==> config.mk <==
export PLATFORM = ihp-sg13g2
export DESIGN_NAME = uart_rx_ctrl
export DESIGN_NICKNAME = d
export VERILOG_FILES = /design/src/rtl/uart_rx_ctrl.sv
export SDC_FILE = /design/constraint.sdc
export NUM_CORES = 1
export LEC_CHECK = 0
export BUFFER_PORTS_ARGS = -buffer_cell sg13g2_buf_4
export CAP_MARGIN = 10
export CORE_MARGIN = 20
export CORE_UTILIZATION = 60
export DETAILED_ROUTE_END_ITERATION = 7
export PLACE_DENSITY = 0.84
export SYNTH_ARGS = -nofsm -noshare
export SYNTH_HDL_FRONTEND = slang
export SYNTH_SLANG_ARGS = --single-unit
==> constraint.sdc <==
create_clock -name i_clk -period 3.85 [get_ports i_clk]
set_clock_uncertainty 0.2 [all_clocks]
set_input_delay 0.9625 -clock i_clk [delete_from_list [all_inputs] [get_ports i_clk]]
set_output_delay 0.9625 -clock i_clk [all_outputs]
set_load 0.01 [all_outputs]
==> src/rtl/uart_rx_ctrl.sv <==
// UART receive controller: start qualify, mid-bit sampling, stop check.
// Optional even parity bit when UART_RX_PARITY_EN is defined.
module uart_rx_ctrl #(
  parameter int OSR       = 16,
  parameter int DATA_BITS = 8
) (
  input  logic                 i_clk,
  input  logic                 i_rst,
  input  logic                 i_en,
  input  logic                 i_rx,
  output logic [DATA_BITS-1:0] o_data,
  output logic                 o_valid,
  input  logic                 i_ready,
  output logic                 o_busy,
  output logic                 o_frame_err,
  output logic                 o_parity_err,
  output logic                 o_overrun
);

  localparam int CW = $clog2(OSR + 1);
  localparam int IW = $clog2(DATA_BITS);

  localparam logic [CW-1:0] C_ONE  = CW'(1);
  localparam logic [CW-1:0] C_HALF = CW'(OSR / 2);
  localparam logic [CW-1:0] C_FULL = CW'(OSR);
  localparam logic [IW-1:0] I_ONE  = IW'(1);
  localparam logic [IW-1:0] I_LAST = IW'(DATA_BITS - 1);

  typedef enum logic [2:0] {
    S_IDLE  = 3'd0,
    S_START = 3'd1,
    S_DATA  = 3'd2,
    S_STOP  = 3'd3,
    S_WAIT  = 3'd4
`ifdef UART_RX_PARITY_EN
    ,S_PAR  = 3'd5
`endif
  } state_t;

  state_t                 r_state;
  state_t                 w_state_nx;
  logic [CW-1:0]          r_cnt;
  logic [CW-1:0]          w_cnt_inc;
  logic [IW-1:0]          r_idx;
  logic [DATA_BITS-1:0]   r_sh;
  logic [DATA_BITS-1:0]   r_data;
  logic                   r_valid;
  logic                   r_frame_err;
  logic                   r_overrun;

  logic                   w_half;
  logic                   w_full;
  logic                   w_busy;
  logic                   w_stop_smp;
  logic                   w_stop_ok;
  logic                   w_stop_bad;
  logic                   w_deliver;
  logic                   w_load;

`ifdef UART_RX_PARITY_EN
  logic                   r_par_bad;
  logic                   r_parity_err;
`endif

  assign w_cnt_inc = r_cnt + C_ONE;
  assign w_half    = (w_cnt_inc == C_HALF);
  assign w_full    = (w_cnt_inc == C_FULL);

  // State register
  always_ff @(posedge i_clk) begin
    if (i_rst) begin
      r_state <= S_IDLE;
    end else begin
      r_state <= w_state_nx;
    end
  end

  // Next-state decode; only ticks move the FSM
  always_comb begin
    w_state_nx = r_state;
    if (i_en) begin
      unique case (r_state)
        S_IDLE: begin
          if (!i_rx) w_state_nx = S_START;
        end
        S_START: begin
          if (i_rx) begin
            w_state_nx = S_IDLE;
          end else if (w_half) begin
            w_state_nx = S_DATA;
          end
        end
        S_DATA: begin
          if (w_full && (r_idx == I_LAST)) begin
`ifdef UART_RX_PARITY_EN
            w_state_nx = S_PAR;
`else
            w_state_nx = S_STOP;
`endif
          end
        end
`ifdef UART_RX_PARITY_EN
        S_PAR: begin
          if (w_full) w_state_nx = S_STOP;
        end
`endif
        S_STOP: begin
          if (w_full) begin
            w_state_nx = i_rx ? S_IDLE : S_WAIT;
          end
        end
        S_WAIT: begin
          if (i_rx) w_state_nx = S_IDLE;
        end
        default: w_state_nx = S_IDLE;
      endcase
    end
  end

  // Output decode: busy flag and stop-sample qualifiers
  always_comb begin
    w_busy     = (r_state != S_IDLE);
    w_stop_smp = i_en && (r_state == S_STOP) && w_full;
    w_stop_ok  = w_stop_smp && i_rx;
    w_stop_bad = w_stop_smp && !i_rx;
`ifdef UART_RX_PARITY_EN
    w_deliver  = w_stop_ok && !r_par_bad;
`else
    w_deliver  = w_stop_ok;
`endif
    w_load     = w_deliver && (!r_valid || i_ready);
  end

  // Tick counter, bit index and data shifter
  always_ff @(posedge i_clk) begin
    if (i_rst) begin
      r_cnt <= '0;
      r_idx <= '0;
      r_sh  <= '0;
    end else if (i_en) begin
      unique case (r_state)
        S_IDLE: begin
          r_cnt <= i_rx ? '0 : C_ONE;
          r_idx <= '0;
        end
        S_START: begin
          r_cnt <= (i_rx || w_half) ? '0 : w_cnt_inc;
          r_idx <= '0;
        end
        S_DATA: begin
          if (w_full) begin
            r_cnt <= '0;
            r_sh  <= {i_rx, r_sh[DATA_BITS-1:1]};
            r_idx <= (r_idx == I_LAST) ? '0 : r_idx + I_ONE;
          end else begin
            r_cnt <= w_cnt_inc;
          end
        end
`ifdef UART_RX_PARITY_EN
        S_PAR: begin
          r_cnt <= w_full ? '0 : w_cnt_inc;
        end
`endif
        S_STOP: begin
          r_cnt <= w_full ? '0 : w_cnt_inc;
        end
        S_WAIT: begin
          r_cnt <= '0;
        end
        default: begin
          r_cnt <= '0;
          r_idx <= '0;
        end
      endcase
    end
  end

`ifdef UART_RX_PARITY_EN
  // Parity mismatch flag, captured at the parity sample
  always_ff @(posedge i_clk) begin
    if (i_rst) begin
      r_par_bad <= 1'b0;
    end else if (i_en) begin
      if (r_state == S_IDLE) begin
        r_par_bad <= 1'b0;
      end else if ((r_state == S_PAR) && w_full) begin
        r_par_bad <= ^{r_sh, i_rx};
      end
    end
  end
`endif

  // Output register, handshake and error pulses (every clock)
  always_ff @(posedge i_clk) begin
    if (i_rst) begin
      r_data      <= '0;
      r_valid     <= 1'b0;
      r_frame_err <= 1'b0;
      r_overrun   <= 1'b0;
    end else begin
      r_frame_err <= w_stop_bad;
      r_overrun   <= w_deliver && r_valid && !i_ready;
      if (w_load) begin
        r_data  <= r_sh;
        r_valid <= 1'b1;
      end else if (r_valid && i_ready) begin
        r_valid <= 1'b0;
      end
    end
  end

`ifdef UART_RX_PARITY_EN
  // Parity error pulse; frame errors suppress it
  always_ff @(posedge i_clk) begin
    if (i_rst) begin
      r_parity_err <= 1'b0;
    end else begin
      r_parity_err <= w_stop_ok && r_par_bad;
    end
  end

  assign o_parity_err = r_parity_err;
`else
  assign o_parity_err = 1'b0;
`endif

  assign o_data      = r_data;
  assign o_valid     = r_valid;
  assign o_busy      = w_busy;
  assign o_frame_err = r_frame_err;
  assign o_overrun   = r_overrun;

endmodule
**Word-level counts from Yosys, hierarchy flattened**

Index checks and enable logic that the tools add are counted.

- Register bits after elaboration: 30
- Input bits: 5
- Output and inout bits: 13
- Logic and storage cells: 63

- $add $sub $neg: 2
- Equality and inequality tests: 13
- Mux-type cells: 17
- Bitwise logic cells: 1
- Reduce and logical (&&, ||, !) cells: 22

Operator list:

| cell | number |
|---|---|
| 3-bit two-way mux | 9 |
| 3-bit case mux with 5 select lines | 1 |
| 5-bit case mux with 3 select lines | 1 |
| 5-bit two-way mux | 2 |
| 2-bit inequality test (second input constant) | 5 |
| 1-bit logical AND | 9 |
| 3-bit by 2-bit equality test with 1-bit output (second input constant) | 2 |
| 3-bit equality test (second input constant) | 2 |
| 3-bit case mux with 2 select lines | 1 |
| 3-bit AND reduction | 2 |
| 6-bit AND reduction | 1 |
| 5-bit by 1-bit adder with 5-bit output (second input constant) | 1 |
| 5-bit by 4-bit equality test with 1-bit output (second input constant) | 1 |
| 5-bit equality test (second input constant) | 1 |
| 2-bit OR reduction | 2 |
| 3-bit by 1-bit adder with 3-bit output (second input constant) | 1 |
| 3-bit by 1-bit equality test with 1-bit output (second input constant) | 1 |
| 1-bit logical NOT | 3 |
| 3-bit logical NOT | 1 |
| 1-bit two-way mux | 3 |
| 3-bit inequality test (second input constant) | 1 |
| 3-bit nonzero test | 1 |
| 1-bit logical OR | 2 |
| 2-bit nonzero test | 1 |
| 1-bit NOT | 1 |

**Logic depth before layout (Yosys ltp)**

Gate-level depths: netlist (run 1).

- Depth in word-level cells: 6
- Gate-level depth with buffers: 8

**Worst setup path after synthesis (run 1)**

No wires, ideal clock.

- Path kind: input-to-reg
- Start point: in i_en
- End point: reg r_state[0]
- Arrival: 1.628 ns
- Required time: 3.532 ns
- Slack: 1.904 ns
- Stages: 5
- Cells stage by stage: buf_8 > nand4_1 > a221oi_1 > nand2_1 > mux2_1

- Longest elaborated chain between the ends: 1

RTL lines:

| what | RTL line | source |
|---|---|---|
| start: declaration | 9 | `input logic i_en,` |
| 6-bit AND reduction (no source line) | - |  |
| end signal: assignment | 74 | `r_state <= w_state_nx;` |
| end: declaration | 40 | `state_t r_state;` |

No other way between the ends.
A chain may end at the register's enable or synchronous reset.

**Final worst setup path (run 1)**

- Start point: in i_en
- End point: reg r_data[5], in the netlist o_data[5]

- Longest elaborated chain between the ends: 4

RTL lines:

| what | RTL line | source |
|---|---|---|
| 1-bit logical AND (2 in series) | 123 | `w_stop_smp = i_en && (r_state == S_STOP) && w_full;` |
| 1-bit logical AND | 124 | `w_stop_ok = w_stop_smp && i_rx;` |
| 1-bit logical AND | 131 | `w_load = w_deliver && (!r_valid \|\| i_ready);` |
| end signal: assignment | 204 | `r_data <= r_sh;` |
| end: declaration | 46 | `logic [DATA_BITS-1:0] r_data;` |

No other way between the ends.

==> flow_summary.toml, run 1 <==
[timing]
worst_hold_slack_ps = 103.0
worst_pin_slew_ps = 415.8
max_slew_margin_pct = 83.42
period_needed_ps = 2144
setup_slack_ps = 1706
finalSetupViolCount = 0
timing.fmax_mhz = 466.3
setup_tns_ps = 0
drv_fanout = 0
final_hold_viol_count = 0
rsz0062_at_grt = "false"
fin_crit_sh_pct = 55.70
slew_viol_final = 0

[logic_synthesis]
yosysUniqueCellTypes = 34
yosysSeqAreaShare_pct = 51.63
synth.top_cell.area_share_pct = 51.63
synthCells = 180
syn-cell-area_um2 = 2847
ys_ff_latch = 30
synth_largest_area_cell = "dfrbpq_1"
synth_area_leaders = "dfrbpq_1, nand2_1, a21oi_1"
yosys_warnings = 1
avgSynthCellArea_um2 = 15.82

[clocking]
htreeDepth = 3
clock_path_buffers = 2
path_clk_slew_ps = 50
clk_latency_ps = 230
cts_made_buffers = 9
cts_hold_buffers = 0
cts_resized = 0
cts_tree = "built"
post-cts-setup-buffers = 0
cts_root_buf = "buf_2"
clock_sinks = 30

[power]
netSwitchingFraction_pct = 17.46
peakVddDrop_v = 0.006628
p_per_area_nw_per_um2 = 182.8
pwr-share-comb_pct = 9.8
power_uw = 604.6
seq_power_share_pct = 71.1
clkPwrFrac_pct = 19.1
p_switching_uw = 105.5
p_int_uw = 498.9
cellLeakagePower_nw = 80.05

[setup_path]
crit_arrival_ps = 2060
cp_top_family = "simple AND/OR/NAND/NOR gates"
criticalPathCategory = "input port to flop"
path_depth = 7
crit_chain = "buf_4 -> buf_1 -> inv_1 -> nor3_2 -> nand4_1 -> nand2_1 -> a21oi_1"
reg2regPathDepth = 6
slowest_stage = "nand4_1"
path_max_fanout = 8
slowest_delay_ps = 420
required_ps = 3760
cp-end-kind = "flop"
cp-start-kind = "input port"
path_buf_inv = 3

[die]
dieArea_um2 = 11850
die_y_um = 108.9
ioPinCount = 18
std_cell_rows = 17
die_x_um = 108.9
num_tap_cells = 0
start_util_pct = 64.54
coreArea_um2 = 4411

[routing]
routedWlPerCell_um = 20.33
drc = 0
antenna_left = 0
vias = 1335
initialDrtViolationCount = 173
viasPerCell = 5.730
first_pass_iters = 4
routed_wl_um = 4736

[global_routing]
grt_max_degree = 9
grt_first_pass_wirelength_um = 7804
antenna_found_initial = 0
grt_pass1_vias = 1321
grt_overflow = 0
grtUsageTotal_pct = 5.942

[place]
port_buffers = 16
pre_cts_ws_ps = 1466
place_hpwl_um = 3543
dp_cells = 222
placed_cell_area_um2 = 3215
finalWeightedCongestion = 0.5167

[final_layout]
nFillCells = 221
syn_to_final_growth_pct = 16.19
drive_above_1_share_pct = 12.45
final_cells = 233
antennaDiodeCount = 0
multi_input_area_um2 = 1185
nets = 238
stdcell_area_um2 = 3308
final_util_pct = 74.99
seq_area_um2 = 1470

[job]
max-cap-violations = 0

[min_path]
holdPathStages = 2
worstHoldPathType = "flop to flop"

[status]
status = "finished clean"
[cell families (layout without fill, tap and decap cells)]
kind of cell              after synthesis  in the layout  share of synthesized area (%)
and+or+nand+nor                        88             88                          26.77
DFF                                    30             30                          51.63
other                                   2             31                         0.5099
AOI/OAI and AO/OA                      36             36                          12.04
xor gates and xnor gates                3              3                          1.530
buffers and inverters                  19             43                          6.246
muxes                                   2              2                          1.275
[cells in the mapped netlist]
library cell / count
inv_1: 7
a21oi_1: 25
or2_1: 2
nor2_1: 6
nor3_1: 5
and2_2: 1
or3_1: 1
nor3_2: 1
tielo: 1
nor4_1: 1
nor2b_2: 2
buf_2: 3
nand3_1: 6
dfrbpq_1: 30
o21ai_1: 7
a221oi_1: 2
xnor2_1: 1
xor2_1: 2
nand2b_1: 8
buf_4: 2
or4_1: 1
and2_1: 4
nand3b_1: 1
mux2_1: 2
tiehi: 1
nor2b_1: 1
nand4_1: 5
and3_1: 1
a22oi_1: 1
nand2_1: 41
buf_8: 2
buf_1: 5
a21o_1: 1
and4_1: 1
[layout make-up]
class	instances	area share [%]
flip-flops and latches	30	44.43
clock inverters	2	0.3291
inverters	7	1.152
repair buffers	25	8.996
multi-input cells	129	35.82
tie cells	31	6.802
clock buffers	9	2.468
[cell usage in the layout (no fill, tap or decap), drive strengths merged, types with 7 or more instances in the layout]
cell type  instances
nand2             41
tiehi             30
dfrbpq            30
o21ai              7
a21oi             25
buf               34
nand2b             8
inv                9
[registers in the layout, indices dropped and copies added, names as in the netlist]
register	cells
o_frame_err	1
o_overrun	1
r_sh	8
r_state	3
o_valid	1
r_idx	3
o_data	8
r_cnt	5
[tightest hold or removal path, stage by stage, from the launching register on]
cell and delay [ps]:
dfrbpq_1 180, nand2_1 40, a21oi_1 50
[metal layers]
metal / share of wire [%] / up-vias / wire (um) / track usage, %
Metal1: - / 701 / - / -
Metal2: 51 / 598 / 2409 / 15.21
Metal3: 45 / 36 / 2119 / 9.131
Metal4: 4.4 / 0 / 207 / 0.2414
Metal5: 0 / - / 0 / 0
[power by group through the flow]
stage,clock (mW),sequential [mW],combinational (mW)
after floorplan,0,0.435,0.0491
after global placement,0,0.435,0.0556
after detailed placement,0,0.436,0.0578
after CTS,0.120,0.429,0.0580
after global routing,0.133,0.429,0.0662
final,0.115,0.430,0.0595
[worst paths after layout]
check                           startpoint         to  slack (ps)
worst max-delay path                  i_en  o_data[5]        1710
worst min-delay path             o_data[3]  o_data[3]         100
worst max register to register  r_state[1]  o_data[5]        2190
worst min register to register   o_data[3]  o_data[3]         100
Power figures use the tool's default switching activity.
==> run 2, diff against run 1 <==
Settings changed: CORE_UTILIZATION 60 to 52, PLACE_DENSITY 0.84 to 0.77.
Clock period 3.85 ns to 1.8 ns, I/O delays scaled along.
==> run 2 against run 1 <==
- first-iteration DRC count shrank 66%
- sequential share of layout area shrank 0.74 points
- worst hold slack lost 6.5 ps
- cell count grew 0.43%
- largest power group unchanged
- clock power grew to 3.0 times the previous value
- core utilization shrank 7.7 points
- non-clock buffer count grew 1
- routed wire length shrank 4.8%
==> flow_summary.toml, run 2 (same netlist as run 1, synthesis figures left out) <==
[status]
status = "finished clean"

[job]
max-cap-violations = 0

[routing]
wl_metal4_um = 92
viasPerCell = 5.538
initialDrtViolationCount = 59
vias = 1296
routed_wl_um = 4509
wirelength_metal2_um = 2395
antenna_left = 0
wl_metal3_um = 2021
drc = 0
first_pass_iters = 4
routedWlPerCell_um = 19.27

[clocking]
htreeDepth = 3
cts_hold_buffers = 0
post-cts-setup-buffers = 0
clock_path_buffers = 2
cts_resized = 0
clk_latency_ps = 220
cts_tree = "built"
cts_root_buf = "buf_4"
path_clk_slew_ps = 40
cts_made_buffers = 9
clock_sinks = 30

[setup_path]
criticalPathCategory = "flop to flop"
crit_path_frequent_cell = "nand4_1"
cp_top_family = "simple AND/OR/NAND/NOR gates"
path_buf_inv = 0
crit_chain = "nor2b_2 -> nand4_1 -> a221oi_1 -> nand4_1 -> a21oi_1"
slowest_stage = "a221oi_1"
slowest_delay_ps = 320
cp-end-kind = "flop"
crit_arrival_ps = 1420
path_max_fanout = 8
cp-start-kind = "flop"
required_ps = 1690

[final_layout]
stdcell_area_um2 = 3364
drive_above_1_share_pct = 12.39
antennaDiodeCount = 0
syn_to_final_growth_pct = 18.16
layout_commonest_cell = "nand2_1"
mostFrequentLayoutCells = "nand2_1, dfrbpq_1, tiehi, a21oi_1, buf_4"
nets = 239
final_cells = 234

[die]
dieArea_um2 = 12990
ioPinCount = 18
die_y_um = 114.0
num_tap_cells = 0
start_util_pct = 56.97
std_cell_rows = 18
coreArea_um2 = 4997
die_x_um = 114.0

[power]
power_mw = 1.392
p_per_area_nw_per_um2 = 413.7
cellLeakagePower_nw = 114.4
peakVddDrop_v = 0.005481

[global_routing]
grt_max_degree = 9
grt_first_pass_wirelength_um = 7646
grtUsageTotal_pct = 5.495
antenna_found_initial = 0
grt_overflow = 0
grt_pass1_vias = 1342

[place]
pre_cts_ws_ps = 206.2
dp_cells = 223
placed_cell_area_um2 = 3222
port_buffers = 16
finalWeightedCongestion = 0.4686
place_hpwl_um = 3502

[timing]
worst_pin_slew_ps = 299.3
fin_crit_sh_pct = 85.03
finalSetupViolCount = 0
final_hold_viol_count = 0
drv_fanout = 0
setup_tns_ps = 0
setup_slack_ps = 269.5
slew_viol_final = 0
rsz0062_at_grt = "false"
period_needed_ps = 1531
timing.fmax_mhz = 653.4
max_slew_margin_pct = 88.06

[min_path]
worstHoldPathType = "flop to flop"
## run 2: worst paths after layout
kind                            startpoint          to  slack [ps]  cells past startpoint
worst max-delay path              r_cnt[0]  r_state[2]         270                      5
worst max register to register    r_cnt[0]  r_state[2]         270                      5
worst min register to register   o_data[5]   o_data[5]         100                      2
worst min-delay path             o_data[5]   o_data[5]         100                      2
## run 2: area by class of cell
cell class                      instances  area [um2]
Clock buffer                            9       130.6
Clock inverter                          2       10.89
Fill cell                             264        1633
Inverter                                7       38.10
Multi-Input combinational cell        129        1185
Sequential cell                        30        1470
Tie cell                               31       225.0
Timing Repair Buffer                   26       304.8
## run 2: power by group
group | switching (mW) | internal (mW)
combinational | 0.0701 | 0.0530
sequential | 0.00907 | 0.917
clock | 0.157 | 0.186
## run 2: through the flow
stage                     utilization, %  hold slack (ps)
after floorplan                        -            70.13
after global placement             64.49            87.50
after detailed placement           64.49            90.33
after CTS                          67.32            101.5
after global routing               67.32            111.6
final                              67.32            96.46
## run 2: routing by layer
metal / vias up / track usage [%] / part of all wire (%)
Metal1: 702 / - / -
Metal2: 571 / 13.72 / 53
Metal3: 23 / 8.859 / 45
Metal4: 0 / 0 / 2.0
Metal5: - / 0 / 0
## run 2: worst reg2reg max path: stages, from the launching register on
cell      delay, ps
dfrbpq_1        270
nor2b_2         180
nand4_1         160
a221oi_1        320
nand4_1         160
a21oi_1         110
==> run 3, diff against run 2 <==
Settings changed: SETUP_SLACK_MARGIN set to 0.5.
==> run 3 against run 2 <==
- setup slack gained 180 ps
- first-iteration DRC count rose by 68%
- worst hold slack better by 9.1 ps
- clock power shrank 1%
- power grew 4.0%
- fmax rose by 13%
- critical path depth down 2
- non-clock buffer count grew 25
- sequential share of layout area fell by 5.1 points
- sequential power is essentially flat
- register-to-register slack gained 200 ps
- largest power group unchanged
==> flow_summary.toml, run 3 (same netlist as run 1, synthesis figures left out) <==
[status]
status = "finished clean"

[routing]
first_pass_iters = 4
routedWlPerCell_um = 19.75
viasPerCell = 5.571
antenna_left = 0
routed_wl_um = 5116
vias = 1443
initialDrtViolationCount = 99
drc = 0

[power]
seq_power_share_pct = 64.1
netSwitchingFraction_pct = 17.42
cellLeakagePower_nw = 97.88
p_int_mw = 1.196
p_switching_uw = 252.2
pwr-share-comb_pct = 12.5
p_per_area_nw_per_um2 = 377.1
peakVddDrop_v = 0.004582
clkPwrFrac_pct = 23.4

[setup_path]
path_max_fanout = 2
crit_arrival_ps = 700
cp-end-kind = "output port"
criticalPathCategory = "flop to output port"
required_ps = 1150
cp-start-kind = "flop"

[clocking]
clock_path_buffers = 2
cts_root_buf = "buf_4"
clk_latency_ps = 220
clock_sinks = 30
cts_tree = "built"
path_clk_slew_ps = 40
htreeDepth = 3
cts_hold_buffers = 0
cts_made_buffers = 9

[job]
max-cap-violations = 0

[die]
coreArea_um2 = 4997
die_y_um = 114.0
ioPinCount = 18
dieArea_um2 = 12990
num_tap_cells = 0
die_x_um = 114.0
start_util_pct = 56.97
std_cell_rows = 18

[global_routing]
grt_first_pass_wirelength_um = 8438
antenna_found_initial = 0
grt_pass1_vias = 1460
grtUsageTotal_pct = 5.885
grt_max_degree = 9
grt_overflow = 0

[timing]
finalSetupViolCount = 0
timing.fmax_mhz = 738.8
drv_fanout = 0
worst_pin_slew_ps = 207.8
fin_crit_sh_pct = 75.20
slew_viol_final = 0
setup_tns_ps = 0
period_needed_ps = 1354
max_slew_margin_pct = 91.71
final_hold_viol_count = 0
rsz0062_at_grt = "true"

[final_layout]
mostFrequentLayoutCells = "tiehi, buf_4, nand2_2, dfrbpq_1, buf_1"
final_cells = 259
nFillCells = 205
layout_commonest_cell = "tiehi"
syn_to_final_growth_pct = 34.86
antennaDiodeCount = 0
nets = 264
seq_area_um2 = 1482
stdcell_area_um2 = 3839
multi_input_area_um2 = 1368
drive_above_1_share_pct = 35.52

[place]
finalWeightedCongestion = 0.4739
dp_cells = 222
placed_cell_area_um2 = 3257
place_hpwl_um = 3476
port_buffers = 16

[min_path]
worstHoldPathType = "flop to flop"
run 3: cell count changes in the layout (fill, tap and decap cells not counted), sizes merged:
cell / before / now
buf: 35 / 60
run 3: through the flow:
step | hold WS (ps) | total power, mW | setup slack [ps] | util (%)
finish | 105.5 | 1.448 | 446.4 | 76.83
global route | 122.7 | 1.500 | 362.3 | 76.83
global placement | 91.51 | 1.053 | 237.9 | 65.18
detailed placement | 94.33 | 1.057 | 150.3 | 65.18
floorplan | 70.13 | 1.038 | 384.9 | -
CTS | 105.1 | 1.436 | 442.6 | 73.28
run 3: worst paths after layout:
check	from	endpoint	slack, ps	cells past startpoint
worst max-delay path	r_state[1]	o_busy	450	3
worst max register to register	r_state[1]	r_state[0]	470	8
worst min-delay path	o_data[3]	o_data[3]	110	2
worst min register to register	o_data[3]	o_data[3]	110	2
run 3: per-layer routing:
layer   share of wire [%]  global-route usage, %  wire length, um  up-vias
Metal1                  -                      -                -      755
Metal2                 52                  15.41             2682      637
Metal3                 43                  8.830             2189       51
Metal4                4.8                 0.1507              244        0
Metal5                  0                      0                0        -
run 3: power groups by stage:
stage	Sequential (mW)	Combinational (mW)	Clock, mW
3_3_place_gp	0.934	0.119	0
2_1_floorplan	0.930	0.108	0
6_report	0.928	0.181	0.339
5_1_grt	0.929	0.196	0.374
4_1_cts	0.928	0.159	0.350
3_5_place_dp	0.935	0.122	0
run 3: worst max-delay path, cell delays in order, from the launching register on:
cell and delay, ps:
dfrbpq_2 190, buf_8 70, or3_1 140, buf_8 80
run 3: cell type report:
type / instances / area share (%)
tie: 31 / 5.860
clock buffer: 9 / 3.403
multi-input combinational: 129 / 35.63
inverter: 7 / 1.323
timing repair buffer: 51 / 14.89
sequential: 30 / 38.61
clock inverter: 2 / 0.2836
run 3: what timing repair did:
action,4_1_cts,5_1_grt
setup endpoints to repair,24,28
gates resized for setup,32,26
pin swaps,19,27
setup buffers,17,9
